$ cat config.mk
export PLATFORM = ihp-sg13g2
export DESIGN_NAME = fifo_lvl
export DESIGN_NICKNAME = d
export VERILOG_FILES = /design/src/rtl/fifo_pkg.sv /design/src/rtl/fifo_mem.sv /design/src/rtl/fifo_lvl.sv
export SDC_FILE = /design/constraint.sdc
export NUM_CORES = 1
export LEC_CHECK = 0
export BUFFER_PORTS_ARGS = -buffer_cell sg13g2_buf_2
export CAP_MARGIN = 40
export CORE_UTILIZATION = 39
export CTS_CLUSTER_SIZE = 7
export DETAILED_ROUTE_END_ITERATION = 10
export SYNTH_ARGS = -nofsm -noshare
export SYNTH_HDL_FRONTEND = slang
export SYNTH_SLANG_ARGS = --single-unit
$ cat constraint.sdc
create_clock -name i_clk -period 2.1 [get_ports i_clk]
set_clock_uncertainty 0.05 [all_clocks]
set_input_delay 0.21 -clock i_clk [delete_from_list [all_inputs] [get_ports i_clk]]
set_output_delay 0.21 -clock i_clk [all_outputs]
set_load 0.005 [all_outputs]
$ cat src/rtl/fifo_pkg.sv
// rtl/fifo_pkg.sv - shared sizing helpers and parameter legality checks for fifo_lvl
package fifo_pkg;

  function automatic int cnt_w(input int depth);
    return $clog2(depth + 1);
  endfunction

  function automatic bit is_pow2(input int v);
    return (v >= 2) && ((v & (v - 1)) == 0);
  endfunction

  function automatic bit params_ok(input int depth, input int af_thr, input int ae_thr);
    return is_pow2(depth)
        && (af_thr >= 1) && (af_thr <= depth)
        && (ae_thr >= 0) && (ae_thr <= depth - 1);
  endfunction

endpackage

$ cat src/rtl/fifo_mem.sv
// rtl/fifo_mem.sv - FIFO storage array, synchronous write and asynchronous read
module fifo_mem #(
  parameter int DataWidth = 8,
  parameter int Depth     = 16,
  parameter int AddrWidth = $clog2(Depth)
) (
  input  logic                 i_clk,
  input  logic                 i_wr_en,
  input  logic [AddrWidth-1:0] i_wr_addr,
  input  logic [DataWidth-1:0] i_wr_data,
  input  logic [AddrWidth-1:0] i_rd_addr,
  output logic [DataWidth-1:0] o_rd_data
);

  logic [DataWidth-1:0] mem_q [Depth];

  always_ff @(posedge i_clk) begin
    if (i_wr_en) begin
      mem_q[i_wr_addr] <= i_wr_data;
    end
  end

  assign o_rd_data = mem_q[i_rd_addr];

endmodule

$ cat src/rtl/fifo_lvl.sv
// rtl/fifo_lvl.sv - synchronous FIFO with fill level, thresholds, sticky errors, flush
// and selectable registered-read or first-word-fall-through output.
module fifo_lvl
  import fifo_pkg::*;
#(
  parameter int DataWidth      = 8,
  parameter int Depth          = 16,
  parameter bit Fwft           = 1'b0,
  parameter int AlmostFullThr  = Depth - 2,
  parameter int AlmostEmptyThr = 2
) (
  input  logic                      i_clk,
  input  logic                      i_rst_n,
  input  logic [DataWidth-1:0]      i_wr_data,
  input  logic                      i_wr_en,
  input  logic                      i_rd_en,
  input  logic                      i_clr,
  output logic [DataWidth-1:0]      o_rd_data,
  output logic                      o_rd_valid,
  output logic [cnt_w(Depth)-1:0]   o_count,
  output logic                      o_full,
  output logic                      o_empty,
  output logic                      o_almost_full,
  output logic                      o_almost_empty,
  output logic                      o_overflow,
  output logic                      o_underflow
);

  localparam int AW = $clog2(Depth);
  localparam int CW = cnt_w(Depth);
  localparam logic [CW-1:0] DepthC = CW'(Depth);
  localparam logic [CW-1:0] AfThrC = CW'(AlmostFullThr);
  localparam logic [CW-1:0] AeThrC = CW'(AlmostEmptyThr);

  if (!params_ok(Depth, AlmostFullThr, AlmostEmptyThr)) begin : g_bad_params
    $error("fifo_lvl: Depth must be a power of two >= 2 and thresholds in range");
  end

  logic [AW-1:0]        wr_ptr_q, wr_ptr_d;
  logic [AW-1:0]        rd_ptr_q, rd_ptr_d;
  logic [CW-1:0]        count_q, count_d;
  logic                 full_q, full_d;
  logic                 empty_q, empty_d;
  logic                 afull_q, afull_d;
  logic                 aempty_q, aempty_d;
  logic                 ovf_q, ovf_d;
  logic                 unf_q, unf_d;
  logic [DataWidth-1:0] rd_data_q, rd_data_d;
  logic                 rd_valid_q, rd_valid_d;

  logic                 rd_ok, wr_ok, mem_we;
  logic [DataWidth-1:0] mem_rd_data;

  // A write into a full FIFO is only legal when a read frees a slot in the same cycle.
  assign rd_ok  = i_rd_en & ~empty_q;
  assign wr_ok  = i_wr_en & (~full_q | rd_ok);
  assign mem_we = wr_ok & ~i_clr;

  fifo_mem #(
    .DataWidth (DataWidth),
    .Depth     (Depth),
    .AddrWidth (AW)
  ) u_mem (
    .i_clk     (i_clk),
    .i_wr_en   (mem_we),
    .i_wr_addr (wr_ptr_q),
    .i_wr_data (i_wr_data),
    .i_rd_addr (rd_ptr_q),
    .o_rd_data (mem_rd_data)
  );

  always_comb begin
    wr_ptr_d   = wr_ptr_q;
    rd_ptr_d   = rd_ptr_q;
    count_d    = count_q;
    ovf_d      = ovf_q;
    unf_d      = unf_q;
    rd_data_d  = rd_data_q;
    rd_valid_d = 1'b0;

    if (i_clr) begin
      wr_ptr_d = '0;
      rd_ptr_d = '0;
      count_d  = '0;
      ovf_d    = 1'b0;
      unf_d    = 1'b0;
    end else begin
      if (wr_ok) wr_ptr_d = wr_ptr_q + AW'(1);
      if (rd_ok) begin
        rd_ptr_d   = rd_ptr_q + AW'(1);
        rd_data_d  = mem_rd_data;
        rd_valid_d = 1'b1;
      end
      case ({wr_ok, rd_ok})
        2'b10:   count_d = count_q + CW'(1);
        2'b01:   count_d = count_q - CW'(1);
        default: count_d = count_q;
      endcase
      if (i_wr_en & ~wr_ok)   ovf_d = 1'b1;
      if (i_rd_en & empty_q)  unf_d = 1'b1;
    end

    // Flags follow next-count so they move on the same edge as o_count.
    full_d   = (count_d == DepthC);
    empty_d  = (count_d == '0);
    afull_d  = (count_d >= AfThrC);
    aempty_d = (count_d <= AeThrC);
  end

  always_ff @(posedge i_clk or negedge i_rst_n) begin
    if (!i_rst_n) begin
      wr_ptr_q   <= '0;
      rd_ptr_q   <= '0;
      count_q    <= '0;
      full_q     <= 1'b0;
      empty_q    <= 1'b1;
      afull_q    <= 1'b0;
      aempty_q   <= 1'b1;
      ovf_q      <= 1'b0;
      unf_q      <= 1'b0;
      rd_data_q  <= '0;
      rd_valid_q <= 1'b0;
    end else begin
      wr_ptr_q   <= wr_ptr_d;
      rd_ptr_q   <= rd_ptr_d;
      count_q    <= count_d;
      full_q     <= full_d;
      empty_q    <= empty_d;
      afull_q    <= afull_d;
      aempty_q   <= aempty_d;
      ovf_q      <= ovf_d;
      unf_q      <= unf_d;
      rd_data_q  <= rd_data_d;
      rd_valid_q <= rd_valid_d;
    end
  end

  assign o_rd_data      = Fwft ? mem_rd_data : rd_data_q;
  assign o_rd_valid     = Fwft ? ~empty_q    : rd_valid_q;
  assign o_count        = count_q;
  assign o_full         = full_q;
  assign o_empty        = empty_q;
  assign o_almost_full  = afull_q;
  assign o_almost_empty = aempty_q;
  assign o_overflow     = ovf_q;
  assign o_underflow    = unf_q;

endmodule

# Word-level counts from Yosys, hierarchy flattened
# Memories as Yosys holds them, arrays and structs flattened. A register that Yosys moved wholly into a read port is not among the register bits.
# Index checks and enable logic that the tools add are counted.
[totals]
reg_bits = 20
ram_bits = 128
inputBits = 13
output_inout_bits = 20
mem_count = 1
[op_classes]
n_addsub = 4
order_cmp = 2
eq_ne = 3
mux = 14
bitwise_logic = 10
n_reduce_logical = 7
[mem_list]
columns = ["memory", "depth", "word_bits", "rd", "rd_ports_with_merged_regs", "wr", "line_no", "rtl"]
rows = [
  ["u_mem.mem_q", 16, 8, 1, 1, 1, "fifo_mem.sv:15", "logic [DataWidth-1:0] mem_q [Depth];"],
]
[ops]
columns = ["op", "n"]
rows = [
  ["4-bit two-way mux", 4],
  ["5-bit one-hot mux with 2 select lines", 1],
  ["4-bit by 1-bit adder with 4-bit output, second input constant", 2],
  ["1-bit two-way mux", 8],
  ["2-bit nonzero test", 4],
  ["5-bit by 1-bit adder with 5-bit output, second input constant", 1],
  ["1-bit bitwise AND", 5],
  ["5-bit == test, second input constant", 1],
  ["5-bit by 4-bit greater-or-equal comparator with 1-bit output, second input constant", 1],
  ["5-bit by 2-bit less-or-equal comparator with 1-bit output, second input constant", 1],
  ["5-bit zero test", 1],
  ["5-bit two-way mux", 1],
  ["5-bit by 1-bit subtractor with 5-bit output, second input constant", 1],
  ["1-bit inverter", 4],
  ["2-bit by 1-bit == test with 1-bit output, second input constant", 1],
  ["2-bit == test, second input constant", 1],
  ["2-bit AND reduction", 1],
  ["1-bit zero test", 1],
  ["1-bit OR", 1],
]

# Longest topological paths before layout
# Gate-level depths: netlist of the first run.
[logic_depth]
depth_word = 8
depth_mapped = 8

# Modules after synthesis
# Synthesis of the first run repeated with hierarchy kept, for this count alone.
[hier_totals]
cells_unflattened = 516
area_unflattened_um2 = 13362.4
[modules_own_cells]
columns = ["mod", "instances", "cells_per_inst", "area_each_um2", "seq_area_each_um2"]
rows = [
  ["fifo_mem", 1, 386, 10922.1, 6270.6],
  ["fifo_lvl", 1, 130, 2440.3, 1371.7],
]

# Worst setup path after synthesis of the first run
# OpenSTA, ideal clock, no wires.
[synth_path]
kind = "input -> register"
from = "input port i_wr_en"
to = "register aempty_q, in the netlist o_almost_empty"
arrival_time_ns = 1.119
required_time_ns = 1.926
slack_ns = 0.807
path_stages = 7
n_path_buf = 2
cell_sequence = "buf_16 -> nand3b_1 -> buf_4 -> or4_1 -> mux2_2 -> mux2_2 -> or4_1"
[synth_between]
elab_chain_cells = 5
[synth_rtl]
columns = ["element", "line_no", "rtl"]
rows = [
  ["start: declaration", "fifo_lvl.sv:15", "input logic i_wr_en,"],
  ["1-bit bitwise AND (*)", "fifo_lvl.sv:56", "assign wr_ok = i_wr_en & (~full_q | rd_ok);"],
  ["2-bit by 1-bit == test with 1-bit output or 2-bit == test (tied branches)", "fifo_lvl.sv:94", "case ({wr_ok, rd_ok})"],
  ["5-bit one-hot mux with 2 select lines (*)", "fifo_lvl.sv:94", ""],
  ["5-bit two-way mux (*)", "fifo_lvl.sv:81", "if (i_clr) begin"],
  ["via count_d[4]", "fifo_lvl.sv:41", "logic [CW-1:0] count_q, count_d;"],
  ["5-bit by 2-bit less-or-equal comparator with 1-bit output (*)", "fifo_lvl.sv:107", "aempty_d = (count_d <= AeThrC);"],
  ["end signal: assignment", "fifo_lvl.sv:130", "aempty_q <= aempty_d;"],
  ["end: declaration", "fifo_lvl.sv:45", "logic aempty_q, aempty_d;"],
]
# The timed path passes the listed nets; every way through them passes the cells marked *.
# A chain may end at the register's enable or synchronous reset.

# Worst setup path in the final report of the first run
[layout_path]
from = "input port i_rd_en"
to = "memory u_mem.mem_q[11][0]"
[layout_between]
elab_chain_cells = 6
[layout_rtl]
columns = ["element", "line_no", "rtl"]
rows = [
  ["start: declaration", "fifo_lvl.sv:16", "input logic i_rd_en,"],
  ["1-bit bitwise AND", "fifo_lvl.sv:55", "assign rd_ok = i_rd_en & ~empty_q;"],
  ["1-bit OR", "fifo_lvl.sv:56", ""],
  ["1-bit bitwise AND", "fifo_lvl.sv:56", ""],
  ["1-bit bitwise AND", "fifo_lvl.sv:57", "assign mem_we = wr_ok & ~i_clr;"],
  ["1-bit two-way mux", "fifo_mem.sv:18", "if (i_wr_en) begin"],
  ["1-bit two-way mux (not written as such)", "fifo_mem.sv:19", "mem_q[i_wr_addr] <= i_wr_data;"],
  ["end: declaration", "fifo_mem.sv:15", ""],
]
# Every way passes these cells.

==> run metrics, run 1 <==
status=finished, violations left; violated checks=max-fanout violations; CP top delay family=buffers and inverters; Clk pin slew, worst setup/hold paths=0.02 ns; Num CTS Buffers=between 40 and 50; Core Footprint=0.0336 mm2; post-route cell area=0.0162 mm2; Max Slew Vio Count=0; RSZ-0062 raised after global routing=no; vias per std cell=5.93; CP max FO=8; clock share of power=a little over a third; Die X=221 um; Pint=around 7.3 mW; Avg Inst Size Synth=23.9 um2; Cells after Synth=565; Metal4 WL=between 400 and 500 um; Buf/Inv on CP=3; Area contributors post-synth=dfrbpq_1 57%, mux2_1 20%, mux4_1 6.2%, buf_1 1.6%, o21ai_1 1.4%; n_diodes=0; deepest clock path buffer count=3; top-count cell post-synth=dfrbpq_1; IO buf count=32; Placement Rows=48; Switch Pwr=1.54 mW; Synth Flop Type=dfrbpq_1; post-layout min period=around 1.7 ns; CTS tree=done; H-tree depth=5; Hold WC Path Type=in -> reg; antenna violations before repair=0; final worst slack=0.417 ns; Worst Path Required=roughly 2.3 ns; clk sink count=156; Worst EP arrival=about 1.9 ns; combinational cell fraction of total power=between 10 and 15%; VDD IR max=0.0129 V; Worst Tran Pin Value=0.373 ns; Post-Route WL=23.2 mm; switching share of power=between 10% and 20%; Min Hold Slack=between 0.04 and 0.05 ns; CTS resizes=0; mapped cell area=approximately 0.013 mm2; Rel. slew slack=85.1%; hold buffer count at cts=8; HPWL after detailed placement=approximately 17 mm; Final nets=800; Yosys reg bits=156; Worst-Skew Late Latency=0.37 ns; TNS Setup=0 ns; number of setup violations in the final report=0; post-route ant nets=0; Max Freq=0.594 GHz; top-level I/O count=33; critical path class=in -> reg; DRT iter0 DRCs=around 210; PwrDens=547 mW/mm2; DRC Markers=0; CP Capture Type=register; Sequential Power Share=53.0%; synth-to-layout area growth=20.4%; Crit-path slowest cell=dlygate4sd3_1; area leader, netlist=dfrbpq_1; placed inst area=~0.015 mm2; largest net degree at the start of global routing=17; CP peak stage delay=roughly 0.34 ns; post-CTS setup buffers=0; die height=221 um; Startpoint Class=input port; endpoints failing hold=0; register area share after synthesis=56.7%; dpl ws=0.420 ns; Tot GR Track Use=6.55%; tap cells=0; max-fanout violation count=1; Wirelength per Cell=29.5 um; total congestion overflow=0; Routed Metal2 length=12.5 mm; Synth cell types=33; gpl congestion=0.477; vias in the first global route=approximately 5100; share of cells above drive strength 1=11.7%; crit-path cells=dlygate4sd3_1, buf_2, nand2_2, a21oi_2, nand4_1, nor2_1, buf_1, mux2_1; Ys Warns=1; MaxCap Viol Count=0; period utilization=around 80%; Starting Density=between 40% and 50%; root buf cell=buf_8; WL Metal3=10.3 mm; Vias=between 4000 and 5000; Synth top area share=56.7%; die area=0.0488 mm2; DRT Pass-1 Iters=4; most frequent cells after synthesis=156 x dfrbpq_1, 148 x mux2_1, 30 x buf_1, 24 x nor2_1, 22 x mux4_1; first-pass GRT wire length=36.1 mm; Leak=1200 nW
[power by group through the flow]
stage	logic [mW]	clock network [mW]	registers, mW
after CTS	0.923	3.28	4.72
after global placement	0.891	0	4.74
after detailed placement	0.908	0	4.75
after floorplan	0.703	0	4.67
final	0.918	3.25	4.71
after global routing	1.00	3.43	4.75
[layout by cell type, fill, tap and decap left out, drive strengths merged]
cell         count
or2              2
o21ai           21
xor2             5
nor2b            4
nor3             2
or4              4
nand3b           2
buf            141
nand3           14
mux4            22
and3             3
inv             15
nand4            7
and2             3
mux2           151
a21oi           18
nor4             1
nor2            24
tiehi          128
a22oi           14
dfrbpq         156
nand2           18
dlygate4sd3      9
xnor2            5
a21o             3
nand2b          17
[state kept, by name, indices dropped and copies added (netlist names)]
name,count
o_almost_empty,1
o_almost_full,1
o_count,5
o_empty,1
o_full,1
o_overflow,1
o_rd_data,8
o_rd_valid,1
o_underflow,1
rd_ptr_q,4
u_mem.mem_q,128
wr_ptr_q,4
[cell families (layout without fill, tap and decap cells)]
| kind of cell | count (synthesis) | in the layout | synth area share (%) |
|---|---|---|---|
| other | 1 | 128 | 0.0538 |
| and+or+nand+nor | 101 | 101 | 6.78 |
| DFF | 156 | 156 | 56.7 |
| muxes | 173 | 173 | 26.6 |
| xor gates and xnor gates | 10 | 10 | 1.08 |
| buffers and inverters | 68 | 165 | 4.72 |
| AOI/OAI and AO/OA | 56 | 56 | 4.11 |
[layout make-up]
class / instances / area (um2)
Clock inverter: 4 / 21.8
Sequential cell: 156 / 7640
Clock buffer: 49 / 1500
Multi-Input combinational cell: 340 / 5200
Inverter: 11 / 59.9
Tie cell: 128 / 929
Timing Repair Buffer: 101 / 876
Fill cell: 1841 / 17400
[final timing paths]
kind,from,endpoint,slack [ns],cells past startpoint
worst min-delay path,i_wr_data[1],u_mem.mem_q[7][1]$_DFFE_PP_,0.05,2
min in group asynchronous,i_rst_n,o_underflow$_DFFE_PN0P_,0.35,2
worst max register to register,o_empty$_DFF_PN1_,u_mem.mem_q[11][0]$_DFFE_PP_,0.45,6
worst min register to register,o_underflow$_DFFE_PN0P_,o_underflow$_DFFE_PN0P_,0.23,2
max in group asynchronous,i_rst_n,o_rd_valid$_DFF_PN0_,1.10,4
worst max-delay path,i_rd_en,u_mem.mem_q[11][0]$_DFFE_PP_,0.42,8
[through the flow]
step | util [%] | power (mW) | cells
after floorplan | - | 5.37 | 692
after global placement | 43.3 | 5.63 | 727
after detailed placement | 43.3 | 5.66 | 727
after CTS | 48.2 | 8.92 | 788
after global routing | 48.3 | 9.17 | 789
final | 48.3 | 8.89 | 789
[metal layers]
layer / track usage (%) / share of wire [%]
Metal2: 15.9 / 54
Metal3: 10.6 / 44
Metal4: 0.171 / 1.8
Metal5: 0 / 0
Power figures use the tool's default switching activity.
==> run 2, diff against run 1 <==
Clock period 2.1 ns to 1.66 ns, I/O delays scaled along.
==> run metrics, run 2 (synthesized netlist as in run 1, its figures left out) <==
status=finished, violations left; violated checks=max-fanout violations; CP Capture Type=register; Hold Crit Depth=5 (+3); antenna violations before repair=0 (unchanged); Placement Rows=48 (unchanged); switching share of power=17.3% (-0.035 points); Pint=9.29 mW (+27%); Final nets=803 (+0.38%); largest register by flop count=u_mem.mem_q; root buf cell=buf_8; Wirelength per Cell=28.8 um (-2.1%); max reg flops=128 (unchanged); combinational cell fraction of total power=10.3% (about the same); post-layout min period=1.49 ns; Core Util, Final=48.5% (+0.17 points); post-route ant nets=0 (unchanged); gpl congestion=0.479 (+0.42%); TNS Setup=0 ns (unchanged); WL Metal3=10.3 mm (+0.30%); Max Freq=0.671 GHz; Startpoint Class=register; Rel. slew slack=88.2% (+3.0 points); Core Footprint=0.0336 mm2 (unchanged); first-pass GRT wire length=35.4 mm (-2.0%); Worst Tran Pin Value=0.297 ns (-0.0765 ns); FF-to-FF path depth=6 (unchanged); vias in the first global route=5048 (-0.94%); period utilization=89.8%; top-level I/O count=33 (unchanged); PwrDens=690 mW/mm2 (+26%); flop-to-flop setup slack=0.17 ns (-0.28 ns); Worst-Skew Late Latency=0.37 ns (about the same); CP max FO=8 (unchanged); Metal4 WL=312 um (-26%); DRT Pass-1 Iters=4 (unchanged); DRC Markers=0 (unchanged); leading cell types in the layout, fill and taps excluded=156 x dfrbpq_1, 148 x mux2_1, 128 x tiehi; clock share of power=36.6% (about the same); MaxCap Viol Count=0 (unchanged); Worst EP arrival=1.69 ns (-0.19 ns); IO buf count=32 (unchanged); worst hold path startpoint=i_wr_en; HPWL after detailed placement=16.6 mm (-1.9%); largest net degree at the start of global routing=17 (unchanged); Post-Route WL=22.8 mm (-1.7%); Layout fillers=1838 (-0.16%); Starting Density=40.1% (unchanged); die area=0.0488 mm2 (unchanged); max-fanout violation count=1 (unchanged); DRT iter0 DRCs=183 (-14%); Hold Path Sink=wr_ptr_q[0]$_DFFE_PN0P_; share of cells above drive strength 1=13.6% (+2.0 points); critical path class=reg -> reg; Leak=1200 nW (-0.35%); CTS tree=done; Clk pin slew, worst setup/hold paths=0.03 ns (about the same); Tot GR Track Use=6.42% (-0.13 points); worst r2r src=o_empty$_DFF_PN1_; RSZ-0062 raised after global routing=no; endpoints failing hold=0 (unchanged); Sequential Power Share=53.1% (about the same); Worst Path Required=1.86 ns (-0.43 ns); commonest non-fill, non-tap cell in the layout=dfrbpq_1; Routed Metal2 length=12.2 mm (-2.5%); number of setup violations in the final report=0 (unchanged); FF-to-FF End=u_mem.mem_q[11][6]$_DFFE_PP_; synth-to-layout area growth=20.8%; tap cells=0 (unchanged); deepest clock path buffer count=3 (unchanged); Vias=4652 (-0.60%); Switch Pwr=1.95 mW (+26%); H-tree depth=5 (unchanged); total congestion overflow=0 (unchanged); die height=221 um (unchanged); Die X=221 um (unchanged); VDD IR max=0.00887 V (-31%); n_diodes=0 (unchanged); Num CTS Buffers=49 (unchanged); CTS resizes=0 (unchanged); clk sink count=156 (unchanged); Hold WC Path Type=in -> reg; vias per std cell=5.87 (-0.97%); Max Slew Vio Count=0 (unchanged)
==> run 2: cell count changes in the layout (fill, tap and decap cells not counted), sizes merged <==
cell and delta:
buf +3
==> run 2: final cells by class <==
type                       count  area (um2)  share of cell area (%)
clock buffer                  49        1500                    9.23
clock inverter                 4        21.8                   0.134
inverter                      11        59.9                   0.368
multi-input combinational    340        5200                    31.9
sequential                   156        7640                    46.9
tie                          128         929                    5.70
timing repair buffer         104         933                    5.73
==> run 2: worst max path at each step <==
stage	start	depth (start not counted)	to	slack (ns)
finish	o_empty$_DFF_PN1_	6	u_mem.mem_q[11][6]$_DFFE_PP_	0.17
global route	o_empty$_DFF_PN1_	6	u_mem.mem_q[11][2]$_DFFE_PP_	0.05
CTS	o_empty$_DFF_PN1_	6	u_mem.mem_q[11][2]$_DFFE_PP_	0.16
global placement	i_rd_en	7	u_mem.mem_q[13][0]$_DFFE_PP_	0.19
detailed placement	i_rd_en	7	u_mem.mem_q[11][6]$_DFFE_PP_	0.16
floorplan	i_wr_en	7	o_almost_empty$_DFF_PN1_	0.41
==> run 2: layer usage <==
metal	track usage [%]	up-vias	part of all wire, %
Metal5	0	-	0
Metal4	0.0630	0	1.4
Metal3	10.5	48	45
Metal2	15.6	2121	53
Metal1	-	2483	-
==> run 2: power by group through the flow <==
stage	clock network (mW)	registers [mW]	logic [mW]
floorplan	0	5.90	0.889
global placement	0	6.00	1.13
detailed placement	0	6.01	1.15
CTS	4.16	5.98	1.17
global route	4.34	6.01	1.26
finish	4.11	5.97	1.16
==> run 2: stage by stage <==
step	power (mW)	cells	hold WS [ns]	worst slack (ns)	cell area, um2
6_report	11.2	792	0.0894	0.169	16300
5_1_grt	11.6	792	0.0799	0.0510	16300
4_1_cts	11.3	792	0.0626	0.160	16300
3_5_place_dp	7.16	730	0.235	0.160	14600
3_3_place_gp	7.12	730	0.225	0.192	14600
2_1_floorplan	6.79	692	0.213	0.411	14400
==> run 2: worst max-delay path: stages, from the launching register on <==
cell and delay [ns]:
dfrbpq_1 0.23, nand2_2 0.12, a21oi_2 0.16, nand4_1 0.26
nor2_1 0.13, buf_2 0.22, mux2_1 0.20
==> run 2: timing repair <==
action                                 4_1_cts  5_1_grt
endpoints found under the hold margin       28        0
hold buffers                                 9        0
setup buffers                                0        0
==> run 3, diff against run 2 <==
==> constraint.sdc (replaced) <==
create_clock -name i_clk -period 1.66 [get_ports i_clk]
set_clock_uncertainty 0.05 [all_clocks]
set_input_delay 0.249 -clock i_clk [delete_from_list [all_inputs] [get_ports i_clk]]
set_output_delay 0.249 -clock i_clk [all_outputs]
set_load 0.005 [all_outputs]
==> run metrics, run 3 (synthesized netlist as in run 1, its figures left out) <==
die height=221 um (unchanged); deepest clock path buffer count=3 (unchanged); CP max FO=8 (unchanged); Worst Path Required=1.86 ns (about the same); largest net degree at the start of global routing=17 (unchanged); Wirelength per Cell=29.3 um (+1.7%); CTS tree=done; Worst Tran Pin Value=0.299 ns (+0.00239 ns); Min Hold Slack=0.0603 ns (-0.0292 ns); n_diodes=0 (unchanged); post-route ant nets=0 (unchanged); violated checks=max-fanout violations; VDD IR max=0.0473 V (+430%); Die X=221 um (unchanged); commonest non-fill, non-tap cell in the layout=dfrbpq_1; largest register by flop count=u_mem.mem_q; switching share of power=17.3% (about the same); tap cells=0 (unchanged); first-pass GRT wire length=36.1 mm (+2.0%); post-layout min period=1.51 ns (+0.0200 ns); status=finished, violations left; Post-Route WL=23.1 mm (+1.2%); Worst-Skew Late Latency=0.37 ns (about the same); Num CTS Buffers=49 (unchanged); IO buf count=32 (unchanged); vias in the first global route=5039 (-0.18%); Leak=1200 nW (+0.24%); Final nets=799 (-0.50%); vias per std cell=5.90 (+0.40%); Placement Rows=48 (unchanged); TNS Setup=0 ns (unchanged); total congestion overflow=0 (unchanged); Switch Pwr=1.95 mW (about the same); max reg flops=128 (unchanged); leading cell types in the layout, fill and taps excluded=156 x dfrbpq_1, 148 x mux2_1, 128 x tiehi; Worst EP arrival=1.71 ns (+0.02 ns); root buf cell=buf_8; Pint=9.28 mW (-0.10%); combinational cell fraction of total power=10.2% (about the same); RSZ-0062 raised after global routing=no; Tot GR Track Use=6.52% (+0.10 points); Hold WC Path Type=in -> reg; synth-to-layout area growth=20.0%; final worst slack=0.149 ns (-0.0200 ns); MaxCap Viol Count=0 (unchanged); CP Capture Type=register; Startpoint Class=register; Final Power=11.2 mW (about the same); PwrDens=694 mW/mm2 (+0.55%); antenna violations before repair=0 (unchanged); dpl ws=0.0531 ns (-0.107 ns); H-tree depth=5 (unchanged); Sequential Power Share=53.1% (about the same); Max Slew Vio Count=0 (unchanged); top-level I/O count=33 (unchanged); DRT iter0 DRCs=188 (+2.7%); max-fanout violation count=1 (unchanged); Core Util, Final=48.1% (-0.31 points); Max Freq=0.662 GHz (-1.3%); Core Footprint=0.0336 mm2 (unchanged); endpoints failing hold=0 (unchanged); Starting Density=40.1% (unchanged); DRT Pass-1 Iters=4 (unchanged); Vias=4647 (-0.11%); Clk pin slew, worst setup/hold paths=0.03 ns (about the same); clk sink count=156 (unchanged); DRC Markers=0 (unchanged); clock share of power=36.6% (about the same); period utilization=91.0% (+1.2 points); HPWL after detailed placement=16.9 mm (+1.9%); Rel. slew slack=88.1% (-0.095 points); share of cells above drive strength 1=14.0% (+0.32 points); gpl congestion=0.477 (-0.38%); CTS resizes=0 (unchanged); number of setup violations in the final report=0 (unchanged); die area=0.0488 mm2 (unchanged); critical path class=reg -> reg
-- run 3: changes by cell type in the layout (fill, tap and decap cells not counted), sizes merged --
cell / before / now
buf: 144 / 148
dlygate4sd3: 9 / 1
-- run 3: power by group through the flow --
stage | Sequential [mW] | Clock (mW) | Combinational, mW
after global routing | 6.00 | 4.34 | 1.25
after global placement | 6.00 | 0 | 1.12
after floorplan | 5.90 | 0 | 0.889
after detailed placement | 6.01 | 0 | 1.14
after CTS | 5.97 | 4.16 | 1.15
final | 5.97 | 4.12 | 1.15
-- run 3: layout make-up --
class	instances	area (um2)
Sequential cell	156	7640
Clock buffer	49	1500
Inverter	11	59.9
Fill cell	1846	17400
Multi-Input combinational cell	340	5200
Clock inverter	4	21.8
Timing Repair Buffer	100	829
Tie cell	128	929
-- run 3: per-stage QoR --
stage	instances	cell area, um2
4_1_cts	786	16200
3_5_place_dp	732	14600
5_1_grt	788	16200
2_1_floorplan	692	14400
3_3_place_gp	732	14600
6_report	788	16200
-- run 3: path summary, 6_finish.rpt --
kind | endpoint | from | cells after the start | slack [ns]
setup / recovery | u_mem.mem_q[15][7]$_DFFE_PP_ | o_empty$_DFF_PN1_ | 6 | 0.15
hold / removal | o_underflow$_DFFE_PN0P_ | i_rd_en | 3 | 0.06
setup reg to reg | u_mem.mem_q[15][7]$_DFFE_PP_ | o_empty$_DFF_PN1_ | 6 | 0.15
hold reg to reg | o_underflow$_DFFE_PN0P_ | o_underflow$_DFFE_PN0P_ | 2 | 0.24
max in group asynchronous | o_rd_data[1]$_DFFE_PN0P_ | i_rst_n | 3 | 1.05
min in group asynchronous | o_overflow$_DFFE_PN0P_ | i_rst_n | 1 | 0.07
-- run 3: timing repair --
action / in CTS / in global routing
setup endpoints to repair: 0 / 12
hold buffers: 1 / 0
endpoints found under the hold margin: 2 / 0
setup buffers: 0 / 2
-- run 3: layer usage --
layer / up-vias / wire length (um) / GRT usage (%)
Metal5: - / 0 / 0
Metal2: 2115 / 12700 / 16.4
Metal1: 2474 / - / -
Metal4: 0 / 371 / 0
Metal3: 58 / 10000 / 10.3
-- run 3: worst max-delay path, cell delays in order, from the launching register on --
cell and delay [ns]:
dfrbpq_1 0.25, nand2_2 0.13, a21oi_2 0.17, nand4_1 0.27, nor2_1 0.10, buf_2 0.21
mux2_1 0.21
